### config.mk
export PLATFORM = asap7
export DESIGN_NAME = selector_n1_scan
export DESIGN_NICKNAME = d
export VERILOG_FILES = /design/src/rtl/selector_n1_scan.sv
export SDC_FILE = /design/constraint.sdc
export NUM_CORES = 1
export LEC_CHECK = 0
export BUFFER_PORTS_ARGS = -buffer_cell BUFx2_ASAP7_75t_R
export CAP_MARGIN = 20
export CORE_AREA = 1.5 1.5 6.9 7.1
export CORNER = TC
export CTS_BUF_LIST = BUFx8_ASAP7_75t_R
export CTS_CLUSTER_SIZE = 20
export DETAILED_ROUTE_END_ITERATION = 10
export DIE_AREA = 0 0 8.4 8.6
export PLACE_DENSITY = 0.95
export SYNTH_ARGS = -nofsm -noshare
export SYNTH_HDL_FRONTEND = slang
export SYNTH_SLANG_ARGS = --single-unit
### constraint.sdc
# times in ps, capacitances in fF
create_clock -name iClk -period 800 [get_ports iClk]
set_clock_uncertainty 15 [all_clocks]
set_input_delay 40 -clock iClk [delete_from_list [all_inputs] [get_ports iClk]]
set_output_delay 40 -clock iClk [all_outputs]
set_load 2 [all_outputs]
### src/rtl/selector_n1_scan.sv
// Registered N:1 word selector: manual select by iSel, or self-stepping scan over masked channels.
// Latency: 1 cycle from sampled inputs to oZ/oCh/oValid/oWrap.
// Backpressure: none; a new selection is presented every cycle and the consumer must keep up.
module selector_n1_scan #(
  parameter int WIDTH    = 4,
  parameter int CHANNELS = 4,
  parameter int SEL_W    = 2,
  parameter int DWELL    = 4
) (
  input  logic                      iClk,
  input  logic                      iRst,
  input  logic [CHANNELS*WIDTH-1:0] iC,
  input  logic [SEL_W-1:0]          iSel,
  input  logic                      iMode,
  input  logic                      iEn,
  input  logic [CHANNELS-1:0]       iChMask,
  output logic [WIDTH-1:0]          oZ,
  output logic [SEL_W-1:0]          oCh,
  output logic                      oValid,
  output logic                      oWrap
);

  // A single-cycle dwell still needs a 1-bit counter that simply stays at zero.
  localparam int CNT_W = (DWELL > 1) ? $clog2(DWELL) : 1;

  typedef enum logic [1:0] {IDLE, MANUAL, SCAN} state_t;

  state_t           state, stateNext;
  logic [CNT_W-1:0] dwellCnt, dwellCntNext;
  logic [WIDTH-1:0] zNext;
  logic [SEL_W-1:0] chNext;
  logic             validNext, wrapNext;

  logic [SEL_W-1:0] lowestCh, upCh, followCh;
  logic             anyEn, upFound, followWraps, curEnabled;

  // Live data of one channel; indices outside the channel range read as zero.
  function automatic logic [WIDTH-1:0] chanData(input logic [CHANNELS*WIDTH-1:0] c,
                                                input logic [SEL_W-1:0] idx);
    chanData = '0;
    for (int k = 0; k < CHANNELS; k++) begin
      if (SEL_W'(k) == idx) chanData = c[k*WIDTH +: WIDTH];
    end
  endfunction

  // Scan candidates: lowest enabled channel and the next enabled channel above the presented one.
  always_comb begin
    lowestCh   = '0;
    upCh       = '0;
    upFound    = 1'b0;
    curEnabled = 1'b0;
    anyEn      = |iChMask;
    for (int k = CHANNELS - 1; k >= 0; k--) begin
      if (iChMask[k]) lowestCh = SEL_W'(k);
      if (iChMask[k] && (k > int'(oCh))) begin
        upCh    = SEL_W'(k);
        upFound = 1'b1;
      end
      if (SEL_W'(k) == oCh) curEnabled = iChMask[k];
    end
    // Nothing enabled above us means we wrap to the lowest (possibly ourselves).
    followCh    = upFound ? upCh : lowestCh;
    followWraps = !upFound;
  end

  // Mode decode plus next registered selection for whichever mode we are entering.
  always_comb begin
    stateNext    = !iEn ? IDLE : (iMode ? SCAN : MANUAL);
    zNext        = oZ;
    chNext       = oCh;
    validNext    = 1'b0;
    wrapNext     = 1'b0;
    dwellCntNext = '0;
    case (stateNext)
      IDLE: begin
        // Hold data and index, just drop valid.
      end
      MANUAL: begin
        if (int'(iSel) < CHANNELS) begin
          chNext    = iSel;
          zNext     = chanData(iC, iSel);
          validNext = 1'b1;
        end else begin
          zNext = '0;
        end
      end
      default: begin
        if (!anyEn) begin
          zNext = '0;
        end else begin
          validNext = 1'b1;
          if (state != SCAN || !oValid) begin
            // Fresh entry or resuming after an all-zero mask: start at the bottom.
            chNext = lowestCh;
          end else if (!curEnabled || dwellCnt == CNT_W'(DWELL - 1)) begin
            chNext   = followCh;
            wrapNext = followWraps;
          end else begin
            dwellCntNext = dwellCnt + 1'b1;
          end
          zNext = chanData(iC, chNext);
        end
      end
    endcase
  end

  // State and output registers; reset wins over everything.
  always_ff @(posedge iClk) begin
    if (iRst) begin
      state    <= IDLE;
      dwellCnt <= '0;
      oZ       <= '0;
      oCh      <= '0;
      oValid   <= 1'b0;
      oWrap    <= 1'b0;
    end else begin
      state    <= stateNext;
      dwellCnt <= dwellCntNext;
      oZ       <= zNext;
      oCh      <= chNext;
      oValid   <= validNext;
      oWrap    <= wrapNext;
    end
  end

endmodule

==> results.rst, run 1 <==
.. list-table::
   :header-rows: 1

   * - Metric
     - Value
   * - Outcome
     - finished, final reports clean
   * - Final net count
     - ~210
   * - Pre-CTS setup slack
     - 435.3 ps
   * - GRT busiest layer
     - M2
   * - Pin slew with the least headroom to its limit
     - 69.64 ps
   * - Source of the worst register-to-register timing path
     - oCh[1]
   * - Mean routed wirelength per cell
     - ~1.6 µm
   * - DRT M2 WL
     - roughly 120 µm
   * - Number of cells traversed by the worst hold path
     - 2
   * - Critical path peak fanout
     - 14
   * - Worst hold path endpoint
     - oCh[0]
   * - Leakage power summed over all cells
     - ~0.016 µW
   * - Post CTS Setup Buffer Count
     - 0
   * - TritonCTS Buffers
     - 3
   * - Clock tree from TritonCTS
     - built
   * - Crit path largest cell delay
     - ~76 ps
   * - Shortest period the worst path allows
     - 359.8 ps
   * - CTS Hold Bufs
     - 0
   * - Proportion of power drawn by combinational gates
     - 30.5%
   * - Number of levels the H-tree was split into
     - 1
   * - Worst path arrival time
     - approximately 380 ps
   * - Worst Hold Class
     - input port to flop
   * - Number of fill cells
     - around 150
   * - Post-synthesis net count
     - about 180
   * - Netlist area before placement
     - roughly 16 µm²
   * - Relative contribution of the clock network to total power
     - a little under two fifths
   * - Maximum clock insertion buffer count
     - 2
   * - Internal power summed over all cells
     - about 45 µW
   * - Total Wirelength
     - approximately 350 µm
   * - Proportion of total power due to net switching
     - 26.79%
   * - Total I/O pin count
     - 34
   * - FF+latch count, synth
     - 12
   * - Clock transition at the register clock pins on the worst setup and hold paths after CTS
     - ~12 ps
   * - Setup TNS
     - 0 ps
   * - Residual antenna-violating net count after detailed routing
     - 0
   * - # setup viols final
     - 0
   * - RSZ-0062 raised after global routing
     - false
   * - Register Area
     - between 3 and 4 µm²
   * - Worst slew margin
     - 78.24%
   * - Top post-synthesis cells by area
     - DFFHQNx1_ASAP7_75t_R (21%), OA211x2_ASAP7_75t_R (11%), OA21x2_ASAP7_75t_R (8.7%)
   * - Primary flip-flop cell chosen by synthesis mapping
     - DFFHQNx1_ASAP7_75t_R
   * - VDD IR max
     - 2.428 mV
   * - Number of instances in the synthesized netlist
     - approximately 160
   * - Post-synth top area cell
     - DFFHQNx1_ASAP7_75t_R
   * - Slowest CP cell
     - DFFHQNx1_ASAP7_75t_R
   * - Switching Power
     - roughly 17 µW
   * - Effective utilization at floorplan
     - a little under three fifths
   * - Clock insertion delay at the later pin of the skew report
     - 43 ps
   * - Vias post-DR
     - between 1000 and 1500
   * - Aggregate global-route resource usage
     - 5.860%
   * - Sum of M4 wire segment lengths after detailed routing
     - approximately 46 µm
   * - Antenna fix cells
     - 0
   * - Clock Sink Count
     - 12
   * - Placeable core region
     - ~29 µm²
   * - Area of the die
     - just over 70 µm²
   * - Required time of the critical path
     - 815 ps
   * - Fin worst setup slack
     - 440.2 ps
   * - Sort of element at the end of the critical path
     - flop
   * - Die width
     - approximately 8.4 µm
   * - Warnings, synthesis
     - 1
   * - Worst path cell trace
     - AND2x2, AO21x2, AO221x1, OA211x2, OR3x1, OA211x2, AOI211x1
   * - # resized after CTS
     - 0
   * - Fraction of final layout cells with drive strength greater than 1
     - 44.62%
   * - M3 wire length
     - roughly 160 µm
   * - Drt drc
     - 0
   * - Type of the setup path with the least slack
     - flop to flop
   * - Global-route wire length before repair
     - around 560 µm
   * - Power per cell area
     - just over 3000 nW/µm²
   * - Grt M4 use
     - 1.573%
   * - Combined area of the multi-input logic cells
     - 10.88 µm²
   * - Maximum capacitance violations
     - 0
   * - Maximum number of pins on one net before global-route repair
     - 18
   * - Count of buffering cells on the critical path with inverters included
     - 0
   * - Peak Freq
     - approximately 2800 MHz
   * - Via-per-instance ratio
     - 6.504
   * - Die outline height
     - between 8 and 9 µm
   * - Share of flip-flops with an asynchronous set or reset after synthesis
     - 0%
   * - Min-Delay Startpoint
     - iRst
   * - Final clock period utilization by the worst path
     - between 40% and 50%
   * - Starting DRC count in detailed routing
     - 13
   * - Part of the total power dissipated in sequential elements
     - about 32%
   * - Distinct cells, synth
     - 26
   * - Worst r2r dst
     - oZ[0]
   * - Family with the most delay on the worst path
     - compound AO/OA/AOI/OAI gates
   * - Final global-route overflow total
     - 0
   * - Number of global-route vias before repair
     - approximately 1300
   * - Std-Cell Rows
     - 20
   * - Register-to-register path setup slack
     - 440 ps
   * - IO Port Bufs
     - 33
   * - Startpoint type of the worst setup path
     - flop
   * - Post-synthesis to final-layout area growth
     - 22.16%
   * - Final estimated routing congestion in global placement
     - around 0.52
   * - GR Layer Usage M2
     - roughly 12%
   * - Number of cells on the worst reg-to-reg path
     - 7
   * - Top cell type's share of synthesized area
     - between 20% and 30%
   * - Final count of hold timing violations
     - 0
   * - Cell seen most often among critical-path stages
     - OA211x2_ASAP7_75t_R
   * - M3 layer usage reported by global route
     - between 10% and 20%
   * - Syn avg cell area
     - between 0.1 and 0.15 µm²
   * - Final Max Slew Viols
     - 0
   * - Drt first pass iters
     - 2
   * - Sequential area share after synthesis
     - 21.28%
   * - Root Buffer
     - BUFx8_ASAP7_75t_R
   * - Final HPWL from detailed placement
     - 302.3 µm
flip-flops by register name (all words and copies together) (netlist names):
name      count
dwellCnt      2
oCh           2
oValid        1
oWrap         1
oZ            4
state         2
metal layers:
metal  vias to the layer above  share of wire [%]
M7                           -                  0
M6                           0                  0
M5                           0                7.1
M4                          23                 13
M3                         126                 46
M2                         723                 34
M1                         598                  -
worst max path at each step:
stage,start,endpoint,slack [ps],cells past startpoint
after floorplan,oCh[1],oZ[3],459,8
after global placement,oCh[1],oZ[0],444,7
after detailed placement,oCh[1],oZ[0],435,7
after CTS,oCh[1],oZ[0],442,7
after global routing,oCh[1],oZ[0],431,7
final,oCh[1],oZ[0],440,7
metrics by stage:
stage / hold slack (ps) / util [%] / total power [µW] / instance area, µm² / cells
detailed placement: 48.62 / 67.17 / 39.17 / 19.39 / 222
global placement: 47.43 / 67.17 / 38.75 / 19.39 / 222
global route: 4.275 / 69.60 / 63.55 / 20.09 / 226
floorplan: 22.24 / - / 34.56 / 16.45 / 155
finish: 3.096 / 69.60 / 62.00 / 20.09 / 226
CTS: 3.270 / 69.60 / 62.01 / 20.09 / 226
synthesized netlist by cell type, types with 2 or more instances:
cell and number:
AO221x1_ASAP7_75t_R 2, INVx1_ASAP7_75t_R 30, AO21x2_ASAP7_75t_R 2, AOI211x1_ASAP7_75t_R 5
AND2x2_ASAP7_75t_R 9, OA211x2_ASAP7_75t_R 16, NOR2x1_ASAP7_75t_R 7, BUFx6f_ASAP7_75t_R 2
DFFHQNx1_ASAP7_75t_R 12, OA21x2_ASAP7_75t_R 14, AO21x1_ASAP7_75t_R 11, OR3x1_ASAP7_75t_R 9
AO32x1_ASAP7_75t_R 2, NAND2x1_ASAP7_75t_R 15, AND3x1_ASAP7_75t_R 6, BUFx2_ASAP7_75t_R 3
power groups by stage:
stage | logic, µW | clock network [µW] | registers [µW]
detailed placement | 18.8 | 0 | 20.3
floorplan | 14.4 | 0 | 20.2
global placement | 18.5 | 0 | 20.3
CTS | 18.9 | 23.3 | 19.9
finish | 18.9 | 23.2 | 19.9
global route | 19.8 | 23.9 | 19.9
kinds of logic (layout without fill, tap and decap cells):
family                 Yosys count  after routing  synth area share (%)
AO/OA/AOI/OAI                   57             57                 40.43
AND/OR/NAND/NOR                 48             48                 25.71
buffers and inverters           38             69                 12.59
flip-flops                      12             12                 21.28
cell usage in the layout, fill, tap and decap left out, types with 2 or more instances in the layout:
cell type and count:
AOI211x1_ASAP7_75t_R 5, INVx1_ASAP7_75t_R 30, OR3x1_ASAP7_75t_R 9, AO32x1_ASAP7_75t_R 2
AND3x1_ASAP7_75t_R 6, OA211x2_ASAP7_75t_R 16, OA21x2_ASAP7_75t_R 14, AND2x2_ASAP7_75t_R 9
NAND2x1_ASAP7_75t_R 15, BUFx8_ASAP7_75t_R 4, AO21x2_ASAP7_75t_R 2, AO21x1_ASAP7_75t_R 11
AO221x1_ASAP7_75t_R 2, NOR2x1_ASAP7_75t_R 7, BUFx2_ASAP7_75t_R 33, DFFHQNx1_ASAP7_75t_R 12
layout make-up:
class                      instances  area share (%)
multi-input combinational        105           54.14
sequential                        12           17.42
timing repair buffer              33           11.97
inverter                          32           7.184
tap                               40           5.806
clock buffer                       4           3.483
(Power assumes the default switching activity.)
==> run 2, diff against run 1 <==
--- a/config.mk
+++ b/config.mk
@@ -7,13 +7,13 @@
 export LEC_CHECK = 0
 export BUFFER_PORTS_ARGS = -buffer_cell BUFx2_ASAP7_75t_R
 export CAP_MARGIN = 20
-export CORE_AREA = 1.5 1.5 6.9 7.1
+export CORE_AREA = 1.5 1.5 7.4 7.6
 export CORNER = TC
 export CTS_BUF_LIST = BUFx8_ASAP7_75t_R
 export CTS_CLUSTER_SIZE = 20
 export DETAILED_ROUTE_END_ITERATION = 10
-export DIE_AREA = 0 0 8.4 8.6
-export PLACE_DENSITY = 0.95
+export DIE_AREA = 0 0 8.9 9.1
+export PLACE_DENSITY = 0.89
 export SYNTH_ARGS = -nofsm -noshare
 export SYNTH_HDL_FRONTEND = slang
 export SYNTH_SLANG_ARGS = --single-unit
==> constraint.sdc (replaced) <==
# times in ps, capacitances in fF
create_clock -name iClk -period 321 [get_ports iClk]
set_clock_uncertainty 15 [all_clocks]
set_input_delay 16.05 -clock iClk [delete_from_list [all_inputs] [get_ports iClk]]
set_output_delay 16.05 -clock iClk [all_outputs]
set_load 2 [all_outputs]
==> run 2 against run 1 <==
  * The flow now finishes with violations (setup timing)
  * Clock-buffer cell count did not move
  * Core utilization fell by 7.2 points
  * Combinational power rose to 2.9 times the previous value
  * Setup slack got worse by 450 ps
  * Final cell count rose by 9.3%
  * Die area rose by 12%
  * Worst hold slack got worse by 0.14 ps
  * Power rose to 2.6 times the previous value
  * Highest routed layer unchanged
  * Critical path depth did not move
  * Via count rose by 4.8%
  * Routed wire length rose by 5.4%
  * Sequential share of layout area fell by 1.3 points
==> results.rst, run 2 (same netlist as run 1, synthesis figures left out) <==
.. list-table::
   :header-rows: 1

   * - Metric
     - Value
   * - VDD IR max
     - 5.489 mV (+130%)
   * - DRT M2 WL
     - 124 µm (+4.2%)
   * - Placed Instance Area
     - 20.46 µm² (+5.5%)
   * - Worst r2r dst
     - oZ[0]
   * - Starting DRC count in detailed routing
     - 62 (+49)
   * - M3 wire length
     - 182 µm (+12%)
   * - Effective utilization at floorplan
     - 47.04% (-9.9 points)
   * - Sum of M4 wire segment lengths after detailed routing
     - 40 µm (-13%)
   * - Sort of element at the end of the critical path
     - flop
   * - Clock insertion delay at the later pin of the skew report
     - 43 ps (about the same)
   * - Mean routed wirelength per cell
     - 1.506 µm (-3.6%)
   * - Root Buffer
     - BUFx8_ASAP7_75t_R
   * - Area of the die
     - 80.99 µm² (+12%)
   * - Fin worst setup slack
     - -11.41 ps (-451.6 ps)
   * - Die outline height
     - 9.100 µm (+5.8%)
   * - Worst Setup SP
     - oCh[1]
   * - Proportion of power drawn by combinational gates
     - 33.4% (+2.9 points)
   * - Leakage power summed over all cells
     - 0.01857 µW (+16%)
   * - Worst Hold Class
     - input port to flop
   * - Switching Power
     - 43.56 µW (+160%)
   * - Drt first pass iters
     - 4 (+2)
   * - Number of levels the H-tree was split into
     - 1 (unchanged)
   * - Maximum number of pins on one net before global-route repair
     - 18 (unchanged)
   * - Placeable core region
     - 34.96 µm² (+21%)
   * - Maximum capacitance violations
     - 0 (unchanged)
   * - Via-per-instance ratio
     - 6.235 (-4.1%)
   * - Std-Cell Rows
     - 22 (+10%)
   * - TritonCTS Buffers
     - 3 (unchanged)
   * - Number of fill cells
     - 197 (+30%)
   * - Internal power summed over all cells
     - 118.2 µW (+160%)
   * - Outcome
     - complete, but fails checks
   * - Worst path arrival time
     - 348 ps (-27 ps)
   * - Global-route wire length before repair
     - 597 µm (+5.9%)
   * - Aggregate global-route resource usage
     - 5.687% (-0.17 points)
   * - Source of the worst register-to-register timing path
     - oCh[1]
   * - Final global-route overflow total
     - 0 (unchanged)
   * - Total I/O pin count
     - 34 (unchanged)
   * - Clock tree from TritonCTS
     - built
   * - Clock transition at the register clock pins on the worst setup and hold paths after CTS
     - 12 ps (about the same)
   * - # setup viols final
     - 4 (+4)
   * - Residual antenna-violating net count after detailed routing
     - 0 (unchanged)
   * - Area of all placed cells without fillers
     - 21.83 µm² (+8.6%)
   * - Peak Freq
     - 3008 MHz (+8.2%)
   * - Share of the core filled with cells in the final layout
     - 62.43% (-7.2 points)
   * - Fraction of final layout cells with drive strength greater than 1
     - 50.25% (+5.6 points)
   * - Total Wirelength
     - 372 µm (+5.4%)
   * - IO Port Bufs
     - 33 (unchanged)
   * - Most frequent standard cell in the layout excluding fill and tap cells
     - BUFx2_ASAP7_75t_R
   * - Commonest cells after routing, fill and taps aside
     - BUFx2_ASAP7_75t_R (37), INVx1_ASAP7_75t_R (30), OA211x2_ASAP7_75t_R (16), NAND2x1_ASAP7_75t_R (15), OA21x2_ASAP7_75t_R (14)
   * - Relative contribution of the clock network to total power
     - 36.1% (-1.4 points)
   * - Die width
     - 8.900 µm (+6.0%)
   * - Maximum clock insertion buffer count
     - 2 (unchanged)
   * - Antenna fix cells
     - 0 (unchanged)
   * - Final net count
     - 230 (+8.0%)
   * - Final Max Slew Viols
     - 0 (unchanged)
   * - Final count of hold timing violations
     - 0 (unchanged)
   * - Power per cell area
     - 7411 nW/µm² (+140%)
   * - Part of the total power dissipated in sequential elements
     - 30.5% (-1.5 points)
   * - Number of global-route vias before repair
     - 1486 (+11%)
   * - Vias post-DR
     - 1540 (+4.8%)
   * - Final estimated routing congestion in global placement
     - 0.4936 (-5.0%)
   * - Register-to-register path setup slack
     - -11 ps (-452 ps)
   * - Post-synthesis to final-layout area growth
     - 32.71%
   * - Clock Sink Count
     - 12 (unchanged)
   * - Number of flip-flops in the largest register
     - 4 (unchanged)
   * - Final clock period utilization by the worst path
     - 103.6% (+59 points)
   * - Worst slew margin
     - 78.08% (-0.16 points)
   * - Required time of the critical path
     - 337 ps (-479 ps)
   * - Largest reg by FF count
     - oZ
   * - Number of cells on the worst reg-to-reg path
     - 7 (unchanged)
   * - Failing checks
     - setup timing
   * - Final HPWL from detailed placement
     - 305.9 µm (+1.2%)
   * - Pin slew with the least headroom to its limit
     - 70.14 ps (+0.4993 ps)
   * - Type of the setup path with the least slack
     - flop to flop
   * - Setup TNS
     - -28.06 ps (-28.06 ps)
   * - Hold slack
     - 2.958 ps (-0.1375 ps)
   * - RSZ-0062 raised after global routing
     - true
   * - Critical path peak fanout
     - 8 (-6)
   * - Startpoint type of the worst setup path
     - flop
   * - Shortest period the worst path allows
     - 332.4 ps (-27.42 ps)
   * - Proportion of total power due to net switching
     - 26.93% (+0.14 points)
   * - Drt drc
     - 0 (unchanged)
   * - Endpoint of the worst setup timing path
     - oZ[0]
[run 2: cell count changes in the layout (fill, tap and decap cells not counted), sizes merged]
cell	delta
BUF	+17
[run 2: through the flow]
| step | setup WS [ps] | power [µW] | instances |
|---|---|---|---|
| 2_1_floorplan | -16.35 | 86.18 | 155 |
| 3_3_place_gp | -8.778 | 101.4 | 236 |
| 3_5_place_dp | -14.10 | 101.9 | 236 |
| 4_1_cts | -9.018 | 160.7 | 245 |
| 5_1_grt | -18.42 | 165.7 | 247 |
| 6_report | -11.41 | 161.8 | 247 |
[run 2: how the worst min path moves through the flow]
stage	startpoint	to	slack, ps	cells past startpoint
2_1_floorplan	iRst	oCh[0]	-2	1
3_5_place_dp	iRst	oCh[0]	26	2
5_1_grt	iC[5]	oZ[1]	4	4
4_1_cts	iC[5]	oZ[1]	2	4
6_report	iC[5]	oZ[1]	3	4
3_3_place_gp	iRst	oCh[0]	25	2
[run 2: critical path, cell delays in order, from the launching register on]
cell and delay [ps]:
DFFHQNx2_ASAP7_75t_R 75, AND2x2_ASAP7_75t_R 31, AO21x2_ASAP7_75t_R 31, AO221x1_ASAP7_75t_R 30, OA211x2_ASAP7_75t_R 45, OR3x1_ASAP7_75t_R 41
OA211x2_ASAP7_75t_R 36, AOI211x1_ASAP7_75t_R 15
[run 2: power by group through the flow]
stage	clock network [µW]	registers (µW)	logic, µW
after detailed placement	0	50.4	51.4
after floorplan	0	50.4	35.8
final	58.4	49.3	54.1
after CTS	58.5	49.3	52.9
after global routing	59.9	49.4	56.4
after global placement	0	50.4	51.0
[run 2: cell type report]
| class | count | area [µm²] | area share (%) |
|---|---|---|---|
| multi-input cells | 105 | 10.94 | 50.10 |
| repair buffers | 50 | 3.951 | 18.10 |
| flip-flops and latches | 12 | 3.514 | 16.10 |
| inverters | 32 | 1.443 | 6.613 |
| well taps | 44 | 1.283 | 5.878 |
| clock buffers | 4 | 0.6998 | 3.206 |
[run 2: per-layer routing]
| metal | GRT usage, % | share of wire, % | vias up |
|---|---|---|---|
| M7 | 0 | 0 | - |
| M6 | 0 | 0 | 0 |
| M5 | 3.459 | 6.7 | 0 |
| M4 | 1.121 | 11 | 24 |
| M3 | 11.71 | 49 | 121 |
| M2 | 11.41 | 33 | 763 |
| M1 | - | - | 632 |
[run 2: repair_timing]
action                     in CTS  in global routing
gates resized for setup         0                  2
setup buffers                   1                  2
setup endpoints to repair       3                  5
hold endpoints to repair        7                  0
hold buffers                    4                  0
pin swaps                       2                  5
